$ cat src/rtl/cve2_data_bus_arbiter.sv
// Two-host to one-device data bus arbiter (req/gnt/rvalid).
// Hosts share one device port. A stalled request holds the port
// until it is granted. A small ID FIFO records the granting host so
// that in-order responses are routed back to the host that issued them.
//
// Handshake semantics: on every interface a request is accepted in the
// cycle where req and gnt are both high. The requester keeps req,
// address and controls stable until that cycle. Each accepted request
// produces exactly one rvalid cycle later, and responses return in order.
// rvalid is never back-pressured.
module cve2_data_bus_arbiter #(
  parameter int MaxOutstanding = 2
) (
  input  logic        clk_i,
  input  logic        rst_ni,
  input  logic        h0_req_i,
  input  logic        h1_req_i,
  output logic        h0_gnt_o,
  output logic        h1_gnt_o,
  output logic        h0_rvalid_o,
  output logic        h1_rvalid_o,
  input  logic [31:0] h0_addr_i,
  input  logic [31:0] h1_addr_i,
  input  logic        h0_we_i,
  input  logic        h1_we_i,
  input  logic [3:0]  h0_be_i,
  input  logic [3:0]  h1_be_i,
  input  logic [31:0] h0_wdata_i,
  input  logic [31:0] h1_wdata_i,
  output logic [31:0] h_rdata_o,
  output logic        h_err_o,
  output logic        data_req_o,
  input  logic        data_gnt_i,
  input  logic        data_rvalid_i,
  input  logic        data_err_i,
  output logic [31:0] data_addr_o,
  output logic        data_we_o,
  output logic [3:0]  data_be_o,
  output logic [31:0] data_wdata_o,
  input  logic [31:0] data_rdata_i,
  output logic [2:0]  outstanding_o,
  output logic        busy_o,
  output logic        spurious_rsp_o
);

  localparam logic [2:0] MaxCnt  = 3'(MaxOutstanding);
  localparam logic [1:0] PtrLast = 2'(MaxOutstanding - 1);

  // Arbitration state.
  logic       r_rr;       // host favoured on the next two-way contention
  logic       r_lock;     // a request was presented but not yet granted
  logic       r_lock_id;  // host owning the stalled request
  // Response routing state. The ID FIFO is sized for the largest legal depth.
  // Only entries below MaxOutstanding are addressed.
  logic [3:0] r_fifo;
  logic [1:0] r_wptr;
  logic [1:0] r_rptr;
  logic [2:0] r_count;

  logic w_sel;
  logic w_sel_req;
  logic w_full;
  logic w_hs;
  logic w_pop;
  logic w_head;

  function automatic logic [1:0] ptr_inc(input logic [1:0] p);
    return (p == PtrLast) ? 2'd0 : p + 2'd1;
  endfunction

  // Host selection: a stalled request keeps the port. Otherwise a lone
  // requester wins, and a tie goes to the round-robin favourite.
  always_comb begin
    w_sel = 1'b0;
    if (r_lock) begin
      w_sel = r_lock_id;
    end else if (h0_req_i && !h1_req_i) begin
      w_sel = 1'b0;
    end else if (h1_req_i && !h0_req_i) begin
      w_sel = 1'b1;
    end else if (h0_req_i && h1_req_i) begin
      w_sel = r_rr;
    end
  end

  // Device-side request and payload mux. Fullness comes from the registered
  // count only, so a response never combinationally enables a request.
  always_comb begin
    w_full       = (r_count == MaxCnt);
    w_sel_req    = w_sel ? h1_req_i : h0_req_i;
    data_req_o   = w_sel_req & ~w_full;
    data_addr_o  = w_sel ? h1_addr_i  : h0_addr_i;
    data_we_o    = w_sel ? h1_we_i    : h0_we_i;
    data_be_o    = w_sel ? h1_be_i    : h0_be_i;
    data_wdata_o = w_sel ? h1_wdata_i : h0_wdata_i;
    w_hs         = data_req_o & data_gnt_i;
    h0_gnt_o     = w_hs & ~w_sel;
    h1_gnt_o     = w_hs & w_sel;
  end

  // Response routing: pass data through and steer rvalid by the FIFO head.
  always_comb begin
    w_pop          = data_rvalid_i & (r_count != 3'd0);
    w_head         = r_fifo[r_rptr];
    h0_rvalid_o    = w_pop & ~w_head;
    h1_rvalid_o    = w_pop & w_head;
    h_rdata_o      = data_rdata_i;
    h_err_o        = data_err_i;
    spurious_rsp_o = data_rvalid_i & (r_count == 3'd0);
    outstanding_o  = r_count;
    busy_o         = (r_count != 3'd0) | r_lock;
  end

  // Lock and round-robin update. The lock is taken only while the device
  // actually sees a stalled request. A dropped request releases it.
  always_ff @(posedge clk_i or negedge rst_ni) begin
    if (!rst_ni) begin
      r_rr      <= 1'b0;
      r_lock    <= 1'b0;
      r_lock_id <= 1'b0;
    end else begin
      r_lock <= data_req_o & ~data_gnt_i;
      if (data_req_o && !data_gnt_i) begin
        r_lock_id <= w_sel;
      end
      if (w_hs) begin
        r_rr <= ~w_sel;
      end
    end
  end

  // ID FIFO: push the granted host on handshake, pop on each response.
  always_ff @(posedge clk_i or negedge rst_ni) begin
    if (!rst_ni) begin
      r_fifo  <= 4'd0;
      r_wptr  <= 2'd0;
      r_rptr  <= 2'd0;
      r_count <= 3'd0;
    end else begin
      if (w_hs) begin
        r_fifo[r_wptr] <= w_sel;
        r_wptr         <= ptr_inc(r_wptr);
      end
      if (w_pop) begin
        r_rptr <= ptr_inc(r_rptr);
      end
      case ({w_hs, w_pop})
        2'b10:   r_count <= r_count + 3'd1;
        2'b01:   r_count <= r_count - 3'd1;
        default: r_count <= r_count;
      endcase
    end
  end

endmodule
$ cat config.mk
export PLATFORM = asap7
export DESIGN_NAME = cve2_data_bus_arbiter
export DESIGN_NICKNAME = d
export VERILOG_FILES = /design/src/rtl/cve2_data_bus_arbiter.sv
export SDC_FILE = /design/constraint.sdc
export NUM_CORES = 1
export LEC_CHECK = 0
export ABC_AREA = 1
export BUFFER_PORTS_ARGS = -buffer_cell BUFx2_ASAP7_75t_R
export CORE_ASPECT_RATIO = 0.75
export CORE_MARGIN = 1
export CORE_UTILIZATION = 31
export CORNER = TC
export DETAILED_ROUTE_END_ITERATION = 10
export PLACE_DENSITY_LB_ADDON = 0.12
export SETUP_SLACK_MARGIN = 2.0
export SYNTH_ARGS = -nofsm -noshare
export SYNTH_HDL_FRONTEND = slang
export SYNTH_SLANG_ARGS = --single-unit
$ cat constraint.sdc
# times in ps, capacitances in fF
create_clock -name clk_i -period 280 [get_ports clk_i]
set_clock_uncertainty 15 [all_clocks]
set_input_delay 56 -clock clk_i [delete_from_list [all_inputs] [get_ports clk_i]]
set_output_delay 56 -clock clk_i [all_outputs]
set_load 5 [all_outputs]
* Yosys cells after proc, flatten, opt, wreduce, memory -nomap -nowiden
Cells that the tools add are included. W data, S select, Z words.
Word-level totals: ROM bits 0, memory bits (writable) 0, output and inout bits 112, bits in latches 0, flip-flop bits (word level) 14, word-level logic and storage cells 61, memories 0
Cells by class: $mul 0, equality and inequality tests 5, reduce and logical (&&, ||, !) cells 11, bitwise operators 14, shift operators 0, $add $sub $neg 4, multiplexer cells 17, $lt $le $gt $ge 3, divide/modulo/power cells 0
Operator list (count):
- $mux W32 | 2
- $and A1 B1 Y1 | 9
- $mux W1 | 8
- $eq A2 B1 Y1 const B | 3
- $lt A2 B3 Y1 const B | 2
- $pmux W3 S2 | 1
- $logic_and A1 B1 Y1 | 5
- $add A2 B1 Y2 const B | 2
- $bwmux W4 | 1
- $mux W2 | 2
- $mux W4 | 1
- $not A1 Y1 | 4
- $add A3 B1 Y3 const B | 1
- $eq A3 B2 Y1 const B | 1
- $logic_not A1 Y1 | 3
- $logic_not A3 Y1 | 1
- $reduce_bool A3 Y1 | 1
- $sub A3 B1 Y3 const B | 1
- $bmux W1 S2 | 1
- $demux W1 S2 | 1
- $eq A2 B2 Y1 const B | 1
- $ge A2 B1 Y1 const B | 1
- $reduce_bool A2 Y1 | 1
- $or A1 B1 Y1 | 1

* Longest topological paths before layout
Gate-level depths: netlist of run 1.
depth in word-level cells 10, depth in mapped cells 9, mapped depth without buffers 9

* Worst setup path after synthesis of run 1
OpenSTA, ideal clock, no wires.
kind register -> output, start point reg r_lock, end point out data_wdata_o[15], buffers on the path 2, required time 209.0 ps, stages on the path, launching flop included 7, slack -35.1 ps, arrival 244.1 ps, cells stage by stage DFFASRHQNx1 > AND2x2 > AOI21x1 > BUFx2 > INVx2 > BUFx2 > AO21x1
On the way: longest elaborated chain between the ends 2
RTL lines:
- start, declared | RTL line 51 | logic r_lock;
- start signal, assigned | RTL line 122 | r_lock <= data_req_o & ~data_gnt_i;
- $mux W1 | RTL line 75 | if (r_lock) begin
- $mux W32 | RTL line 95 | data_wdata_o = w_sel ? h1_wdata_i : h0_wdata_i;
- end, declared | RTL line 39 | output logic [31:0] data_wdata_o,
Every way passes these cells.

* Worst setup path in the final report of run 1
start point reg r_lock, end point out data_addr_o[21]
On the way: longest elaborated chain between the ends 2
RTL lines:
- $mux W1 | RTL line 75
- $mux W32 | RTL line 92 | data_addr_o = w_sel ? h1_addr_i : h0_addr_i;
- end, declared | RTL line 36 | output logic [31:0] data_addr_o,
Every way passes these cells.

==> metrics.txt, run 1 <==
status finished with violations; failing checks setup timing; WP data required 209 ps; r2r endpoint r_fifo[1]; R2R setup slack -37 ps; worst min-delay path category in2async; die area around 130 um^2; Clock Sinks 14; first-pass GRT wire length approximately 1600 um; max_slew headroom 0.7875; share of layout cells above drive strength 1 0.8301; Routed wire per std cell slightly below 2 um; Final Hold Fails 0; Final Max Tran Viols 0; final worst path period need ~360 ps; fin worst setup slack -79.31 ps; Crit Path Category reg2out; final worst-path cycle share 1.283; PortBufs between 200 and 250; CP Capture Type primary output; number of max-cap violations 0; Worst EP arrival about 290 ps; Critical Path Fanout Max 18; clk buf depth 2; H-tree lvl count 1; Critical R2R Launch r_lock; Layout Cells excl Fill around 570; post-synthesis cell area 28.20 um^2; 1st-iter DRT viols 24; Avg Inst Size Synth just over 0.1 um^2; antenna viol nets, final 0; area delta synth->final 84.95%; clk slew on worst S/H paths 19 ps; vias in the first global route between 3k and 4k; M4 wire length 219 um; CTS tree done; Antenna Cells 0; drt via density 5.962; pin count of the biggest net entering global routing 37; I/O Pins between 200 and 300; Detailed Routing Iterations Pass 1 3; M2 Wirelength roughly 350 um; Worst-Skew Late Latency about 50 ps; crit start category flip-flop; Post-DP Area approximately 48 um^2; Die Span Y 10.26 um; DP HPWL 921.7 um; Cell Rows 30; final global-route overflow total 0; Die Width 13.01 um; clk root buf BUFx4; worst vdd ir between 6 and 7 mV; Leakage around 48 nW; cells after synthesis 280; Seq cells post-synth 14; CTS Buf Count 3; YS warnings 1; RSZ-0062 raised after global routing yes; Placed Cells between 500 and 600; overall routing resource usage 0.09502; # nets final 690; DRT Wirelength roughly 1100 um; Place WS -43.05 ps; core area approximately 90 um^2; Seq/Total Area, Yosys 0.1882; Initial Utilization 0.3176; setup tns final -5709 ps; routability cong. roughly 0.58; Worst-Margin Slew 68.00 ps; ys flop type DFFASRHQNx1; FMAX around 2800 MHz; final setup fails 85; vias post-DR about 3.4k; R2R depth 9; Netlist cell types 20; remaining routing DRC violations 0; M3 WL 395 um; Cell Pwr Density 21270 mW/mm^2; Async S/R FF share, synth 1.000; final instance area between 50 and 60 um^2
==> final cells by class <==
type	count	area (um^2)
tap	60	1.750
clock buffer	4	0.4811
inverter	17	0.9040
multi-input combinational	200	20.38
sequential	14	5.307
timing repair buffer	263	22.72
fill	487	36.64
tie	14	0.6124
==> cell usage after synthesis (2+ instances only) <==
library cell / count / share of area
XOR2x2: 2 / 0.011
NAND2x1: 15 / 0.047
NOR2x1: 7 / 0.022
OAI21x1: 5 / 0.021
BUFx2: 48 / 0.12
NAND3x1: 4 / 0.023
OR3x1: 3 / 0.0093
INVx2: 4 / 0.0083
INVx1: 13 / 0.020
AOI21x1: 5 / 0.021
AND2x2: 73 / 0.23
AND3x1: 4 / 0.012
DFFASRHQNx1: 14 / 0.19
AO21x1: 77 / 0.24
==> power breakdown <==
group | internal [mW] | switching [mW]
registers | 0.0826 | 0.0175
clock network | 0.0312 | 0.0207
logic | 0.474 | 0.483
total | 0.588 | 0.521
==> critical path, cell delays in order (launching register included) <==
cell         delay, ps
DFFASRHQNx1         69
NOR2x1              22
AOI21x1             14
BUFx6f              26
BUFx10              29
AND2x2              24
AO21x2              24
BUFx3               23
==> per-stage QoR <==
stage	hold WS (ps)	power (mW)	utilization
6_report	9.124	1.109	0.5874
5_1_grt	9.608	1.146	0.5874
4_1_cts	9.183	1.101	0.5811
3_5_place_dp	42.19	0.9389	0.5379
3_3_place_gp	41.29	0.9368	0.5379
2_1_floorplan	19.84	0.7290	-
==> cell usage in the layout (no fill, tap or decap), drive strengths merged, types with 3 or more instances in the layout <==
master	count
NOR2	7
AOI21	5
BUF	267
AND2	73
OR3	3
XOR2	3
DFFASRHQN	14
INV	17
TIEHI	14
OAI21	5
AO21	77
NAND2	15
AND3	4
NAND3	4
==> worst max-delay path by stage <==
| stage | to | startpoint | cells past startpoint | slack [ps] |
|---|---|---|---|---|
| floorplan | data_addr_o[20] | r_lock | 6 | -12 |
| global placement | data_addr_o[30] | h1_req_i | 7 | -38 |
| detailed placement | r_fifo[1] | h1_req_i | 9 | -43 |
| CTS | h1_gnt_o | r_lock | 8 | -79 |
| global route | data_addr_o[21] | r_lock | 7 | -89 |
| finish | data_addr_o[21] | r_lock | 7 | -79 |
==> routing by layer <==
| layer | part of all wire | track usage |
|---|---|---|
| M2 | 0.31 | 0.1851 |
| M3 | 0.36 | 0.1574 |
| M4 | 0.20 | 0.07820 |
| M5 | 0.12 | 0.04310 |
| M6 | 0.014 | 0.01529 |
| M7 | 0 | 0 |
==> cells by family after synthesis <==
kind of cell / after synthesis / synth area share
AND/OR/NAND/NOR: 107 / 0.3449
XOR/XNOR: 3 / 0.01758
other: 1 / 0.001551
AO/OA/AOI/OAI: 90 / 0.2952
buffers and inverters: 65 / 0.1525
flip-flops: 14 / 0.1882
==> registers in the layout (all words and copies together), names as in the netlist <==
name and flops:
outstanding_o 3, r_rptr 2, r_lock 1, r_lock_id 1, r_wptr 2, r_fifo 4
r_rr 1
==> repair_timing <==
action                                 4_1_cts  5_1_grt
resized for setup                          102       10
gates cloned                                 1        1
hold buffers                                 1        0
setup buffers                                5        1
pin swaps                                   11        5
setup endpoints to repair                   88       87
endpoints found under the hold margin       14        0
No activity file was read; power rests on OpenSTA's default activity.
==> run 2, diff against run 1 <==
Settings changed: CORE_UTILIZATION 31 to 37.
Clock period 280 ps to 465 ps, I/O delays scaled along.
==> metrics.txt, run 2 (synthesis gave the netlist of run 1 again) <==
CTS Buf Count 3 (unchanged); H-tree lvl count 1 (unchanged); Cell Pwr Density 11910 mW/mm^2 (-44%); FMAX 2446 MHz; crit-path cells AND2x2, AOI21x1, INVx2, BUFx3, AO21x1, BUFx2; antenna viol nets, final 0 (unchanged); Post-DP Area 43.43 um^2 (-9.1%); PortBufs 222 (unchanged); Critical Path Fanout Max 41 (+23); overall routing resource usage 0.1058 (+0.01082); Hold-fix buffers, CTS 0 (-1); Die Span Y 9.560 um (-6.8%); die area 115.5 um^2 (-13%); Post-CTS Setup Inserts 0 (-5); Die Width 12.08 um (-7.2%); clk slew on worst S/H paths 26 ps (+7 ps); Final Hold Fails 0 (unchanged); pin count of the biggest net entering global routing 49 (+32%); first-pass GRT wire length 1544 um (-4.5%); Slowest cell on crit path DFFASRHQNx1; clk buf depth 2 (unchanged); worst min-delay path category in2async; Clock Sinks 14 (unchanged); Cell Rows 27 (-10%); Antenna Cells 0 (unchanged); Leakage 34.91 nW (-27%); worst vdd ir 4.405 mV (-30%); switching power share of the total 0.5382 (+0.06835); core area 73.22 um^2 (-18%); remaining routing DRC violations 0 (unchanged); CTS tree done; final setup fails 0 (-100%); Filler cells 483 (-0.82%); share of layout cells above drive strength 1 0.6526 (-0.1774); Detailed Routing Iterations Pass 1 3 (unchanged); RSZ-0062 raised after global routing no; cts repair resizes 0 (-100%); Comb power frac 0.829 (-0.034); Register Area 5.307 um^2 (unchanged); final worst-path cycle share 0.8792; vias in the first global route 3114 (-7.5%); final global-route overflow total 0 (unchanged); clk root buf BUFx2; max incr delay on CP 71 ps (+2 ps); Worst EP arrival 301 ps (+13 ps); M4 wire length 198 um (-9.6%); most common cell after layout, fill and taps aside BUFx2; status finished clean; Initial Utilization 0.3851 (+0.06753); number of max-cap violations 0 (unchanged); area of the multi-input gates 18.55 um^2 (-9.0%); crit start category flip-flop; Critical Path Source r_lock; Fin Hold WS 34.01 ps (+24.88 ps); most frequent cells in the layout BUFx2, AO21x1, AND2x2; Critical R2R Launch r_lock; DRT Wirelength 1046 um (-5.8%); Crit Path Category reg2out; # nets final 653 (-5.4%); DP HPWL 955.7 um (+3.7%); Sequential Power Share 0.123 (+0.033); M2 Wirelength 315 um (-9.5%); vias post-DR 3150 (-7.6%); Worst-Margin Slew 97.73 ps (+29.73 ps); drt via density 5.955 (-0.12%); WP data required 357 ps (+148 ps); crit path buf inv count 3 (unchanged); max_slew headroom 0.6946 (-0.09291); setup tns final 0 ps (+5709 ps); Sw Pwr 0.2811 mW (-46%); I/O Pins 289 (unchanged); R2R depth 8 (-1); 1st-iter DRT viols 72 (+200%); routability cong. 0.6046 (+4.8%); cell internal pwr 0.2411 mW (-59%); final worst path period need just over 400 ps; area delta synth->final 55.43%; max FFs per register 4 (unchanged); Crit. path cell count 6 (-1); Routed wire per std cell 1.977 um (+1.9%); Final Max Tran Viols 0 (unchanged); Worst-Skew Late Latency 42 ps (-8 ps); final instance area 43.83 um^2 (-16%); Clk pwr share 0.048 (about the same); CP Capture Type primary output; M3 WL 345 um (-13%); Reg with most FFs r_fifo; Top delay family on crit path buffers and inverters
-- run 2: changes by cell type in the layout (fill, tap and decap cells not counted), moves of 3 or more --
cell     previous run  this run
AO21x1              9        77
AO21x2             68         0
BUFx2             172       225
BUFx3              50         3
BUFx4f             24         0
BUFx6f             12         1
AND2x2             68        73
AND2x4              5         0
BUFx12f             4         0
BUFx4               3         0
NOR2x1              4         7
NOR2x2              3         0
-- run 2: layer usage --
layer / up-vias / share of wire / GRT usage
M7: - / 0 / 0
M6: 0 / 0 / 0.0005543
M5: 2 / 0.18 / 0.09277
M4: 194 / 0.19 / 0.09702
M3: 290 / 0.33 / 0.1593
M2: 1412 / 0.30 / 0.1863
M1: 1252 / - / -
-- run 2: layout make-up --
type / count / share of cell area
tie cells: 14 / 0.01397
flip-flops and latches: 14 / 0.1211
repair buffers: 226 / 0.3786
clock buffers: 4 / 0.008982
multi-input cells: 200 / 0.4232
inverters: 17 / 0.01830
well taps: 54 / 0.03593
-- run 2: metrics by stage --
stage | worst slack, ps | utilization | cells | power, mW
6_report | 56.19 | 0.5986 | 529 | 0.5222
5_1_grt | 40.90 | 0.5986 | 529 | 0.5426
4_1_cts | 56.66 | 0.5986 | 529 | 0.5266
3_5_place_dp | 72.01 | 0.5932 | 525 | 0.5011
3_3_place_gp | 73.57 | 0.5932 | 525 | 0.4989
2_1_floorplan | 92.60 | - | 293 | 0.4026
-- run 2: worst paths after layout --
path	end	slack, ps
worst max-delay path	data_addr_o[23]	56
worst max register to register	r_fifo[1]	113
min in group clk_i	r_fifo[2]	41
max in group asynchronous	r_rptr[0]	380
worst min register to register	r_fifo[2]	41
worst min-delay path	r_lock	34
-- run 2: power groups by stage --
stage	logic [mW]	registers [mW]	clock network, mW
after floorplan	0.339	0.0634	0
after global placement	0.434	0.0651	0
after detailed placement	0.436	0.0653	0
after CTS	0.437	0.0641	0.0256
after global routing	0.450	0.0651	0.0271
final	0.433	0.0640	0.0251
==> run 3, diff against run 2 <==
Settings changed: BUFFER_PORTS_ARGS -buffer_cell BUFx2_ASAP7_75t_R to -buffer_cell BUFx3_ASAP7_75t_R.
==> metrics.txt, run 3 (synthesis gave the netlist of run 1 again) <==
CTS Buf Count 3 (unchanged); clk slew on worst S/H paths 24 ps (-2 ps); cts repair resizes 0 (unchanged); final worst-path cycle share 0.8957 (+0.01650); Die Width 12.08 um (unchanged); drt via density 6.116 (+2.7%); vias in the first global route 3212 (+3.1%); final instance area 46.89 um^2 (+7.0%); Post-CTS Setup Inserts 0 (unchanged); Cell Rows 27 (unchanged); Filler cells 441 (-8.7%); Tot Pwr 0.5522 mW (+5.7%); Crit Path Category reg2out; final global-route overflow total 0 (unchanged); 1st-iter DRT viols 67 (-6.9%); Critical Path Fanout Max 39 (-4.9%); DP HPWL 999.4 um (+4.6%); Leakage 42.36 nW (+21%); PortBufs 222 (unchanged); crit start category flip-flop; Routed wire per std cell 2.083 um (+5.4%); routability cong. 0.6221 (+2.9%); die area 115.5 um^2 (unchanged); most frequent cells in the layout BUFx3, AO21x1, AND2x2; Detailed Routing Iterations Pass 1 4 (+1); worst min-delay path category in2async; worst vdd ir 3.852 mV (-13%); Hold-fix buffers, CTS 0 (unchanged); first-pass GRT wire length 1613 um (+4.5%); Worst-Margin Slew 93.19 ps (-4.544 ps); CP Capture Type primary output; Clock Sinks 14 (unchanged); final worst path period need 416.5 ps (+7.674 ps); share of layout cells above drive strength 1 0.6519 (-0.0007328); CTS tree done; Antenna Cells 0 (unchanged); max_slew headroom 0.7088 (+0.01420); clk root buf BUFx2; clk buf depth 2 (unchanged); Cell Pwr Density 11780 mW/mm^2 (-1.2%); FMAX 2401 MHz (-1.8%); most common cell after layout, fill and taps aside BUFx3; Final Hold Fails 0 (unchanged); Initial Utilization 0.3851 (unchanged); max FFs per register 4 (unchanged); Worst EP arrival 308 ps (+8 ps); area of the multi-input gates 18.55 um^2 (unchanged); DRT Wirelength 1100 um (+5.2%); number of max-cap violations 0 (unchanged); vias post-DR 3229 (+2.5%); status finished clean; core area 73.22 um^2 (unchanged); overall routing resource usage 0.1119 (+0.006055); pin count of the biggest net entering global routing 40 (-18%); Final Max Tran Viols 0 (unchanged); Register Area 5.307 um^2 (unchanged); Die Span Y 9.560 um (unchanged); remaining routing DRC violations 0 (unchanged); RSZ-0062 raised after global routing no; area delta synth->final 66.29%; setup tns final 0 ps (unchanged); Worst-Skew Late Latency 42 ps (about the same); I/O Pins 289 (unchanged); # nets final 653 (unchanged); H-tree lvl count 1 (unchanged); antenna viol nets, final 0 (unchanged); final setup fails 0 (unchanged); WP data required 357 ps (about the same); Reg with most FFs r_fifo; Post-DP Area 46.67 um^2 (+7.5%)
run 3: worst paths after layout:
path | depth (start not counted) | from | end | slack [ps]
max | 6 | r_lock | data_wdata_o[26] | 49
min | 1 | rst_ni | r_rr | 28
max reg2reg | 8 | r_lock | r_fifo[3] | 98
min reg2reg | 1 | r_fifo[2] | r_fifo[2] | 41
max in group asynchronous | 1 | rst_ni | outstanding_o[1] | 388
min in group clk_i | 1 | r_fifo[2] | r_fifo[2] | 41
run 3: metal layers:
layer  routed length, um  share of wire  global-route usage
M2                   308           0.28              0.1863
M3                   390           0.35              0.1755
M4                   213           0.19              0.1066
M5                   187           0.17             0.09687
M6                     0              0           0.0005543
M7                     0              0                   0
run 3: area by class of cell:
cell class / instances / area share
Multi-Input combinational cell: 200 / 0.3955
Sequential cell: 14 / 0.1132
Clock buffer: 3 / 0.004664
Tap cell: 54 / 0.03358
Timing Repair Buffer: 226 / 0.4229
Inverter: 17 / 0.01710
Tie cell: 14 / 0.01306
run 3: through the flow:
| stage | setup slack, ps | hold slack [ps] | utilization | std cells |
|---|---|---|---|---|
| after detailed placement | 62.33 | 42.13 | 0.6374 | 525 |
| after CTS | 50.12 | 28.53 | 0.6404 | 528 |
| after global placement | 69.25 | 41.07 | 0.6374 | 525 |
| after floorplan | 92.60 | 38.88 | - | 293 |
| final | 48.52 | 27.94 | 0.6404 | 528 |
| after global routing | 36.37 | 28.24 | 0.6404 | 528 |
run 3: power breakdown:
| group | switching (mW) | internal, mW |
|---|---|---|
| Clock | 0.0108 | 0.00669 |
| Sequential | 0.0146 | 0.0497 |
| Combinational | 0.260 | 0.211 |
run 3: critical path, cell delays in order, from the launching register on:
cell and delay [ps]:
DFFASRHQNx1 71, AND2x2 30, AOI21x1 24, BUFx3 54, AND2x2 35, AO21x1 17
BUFx3 24
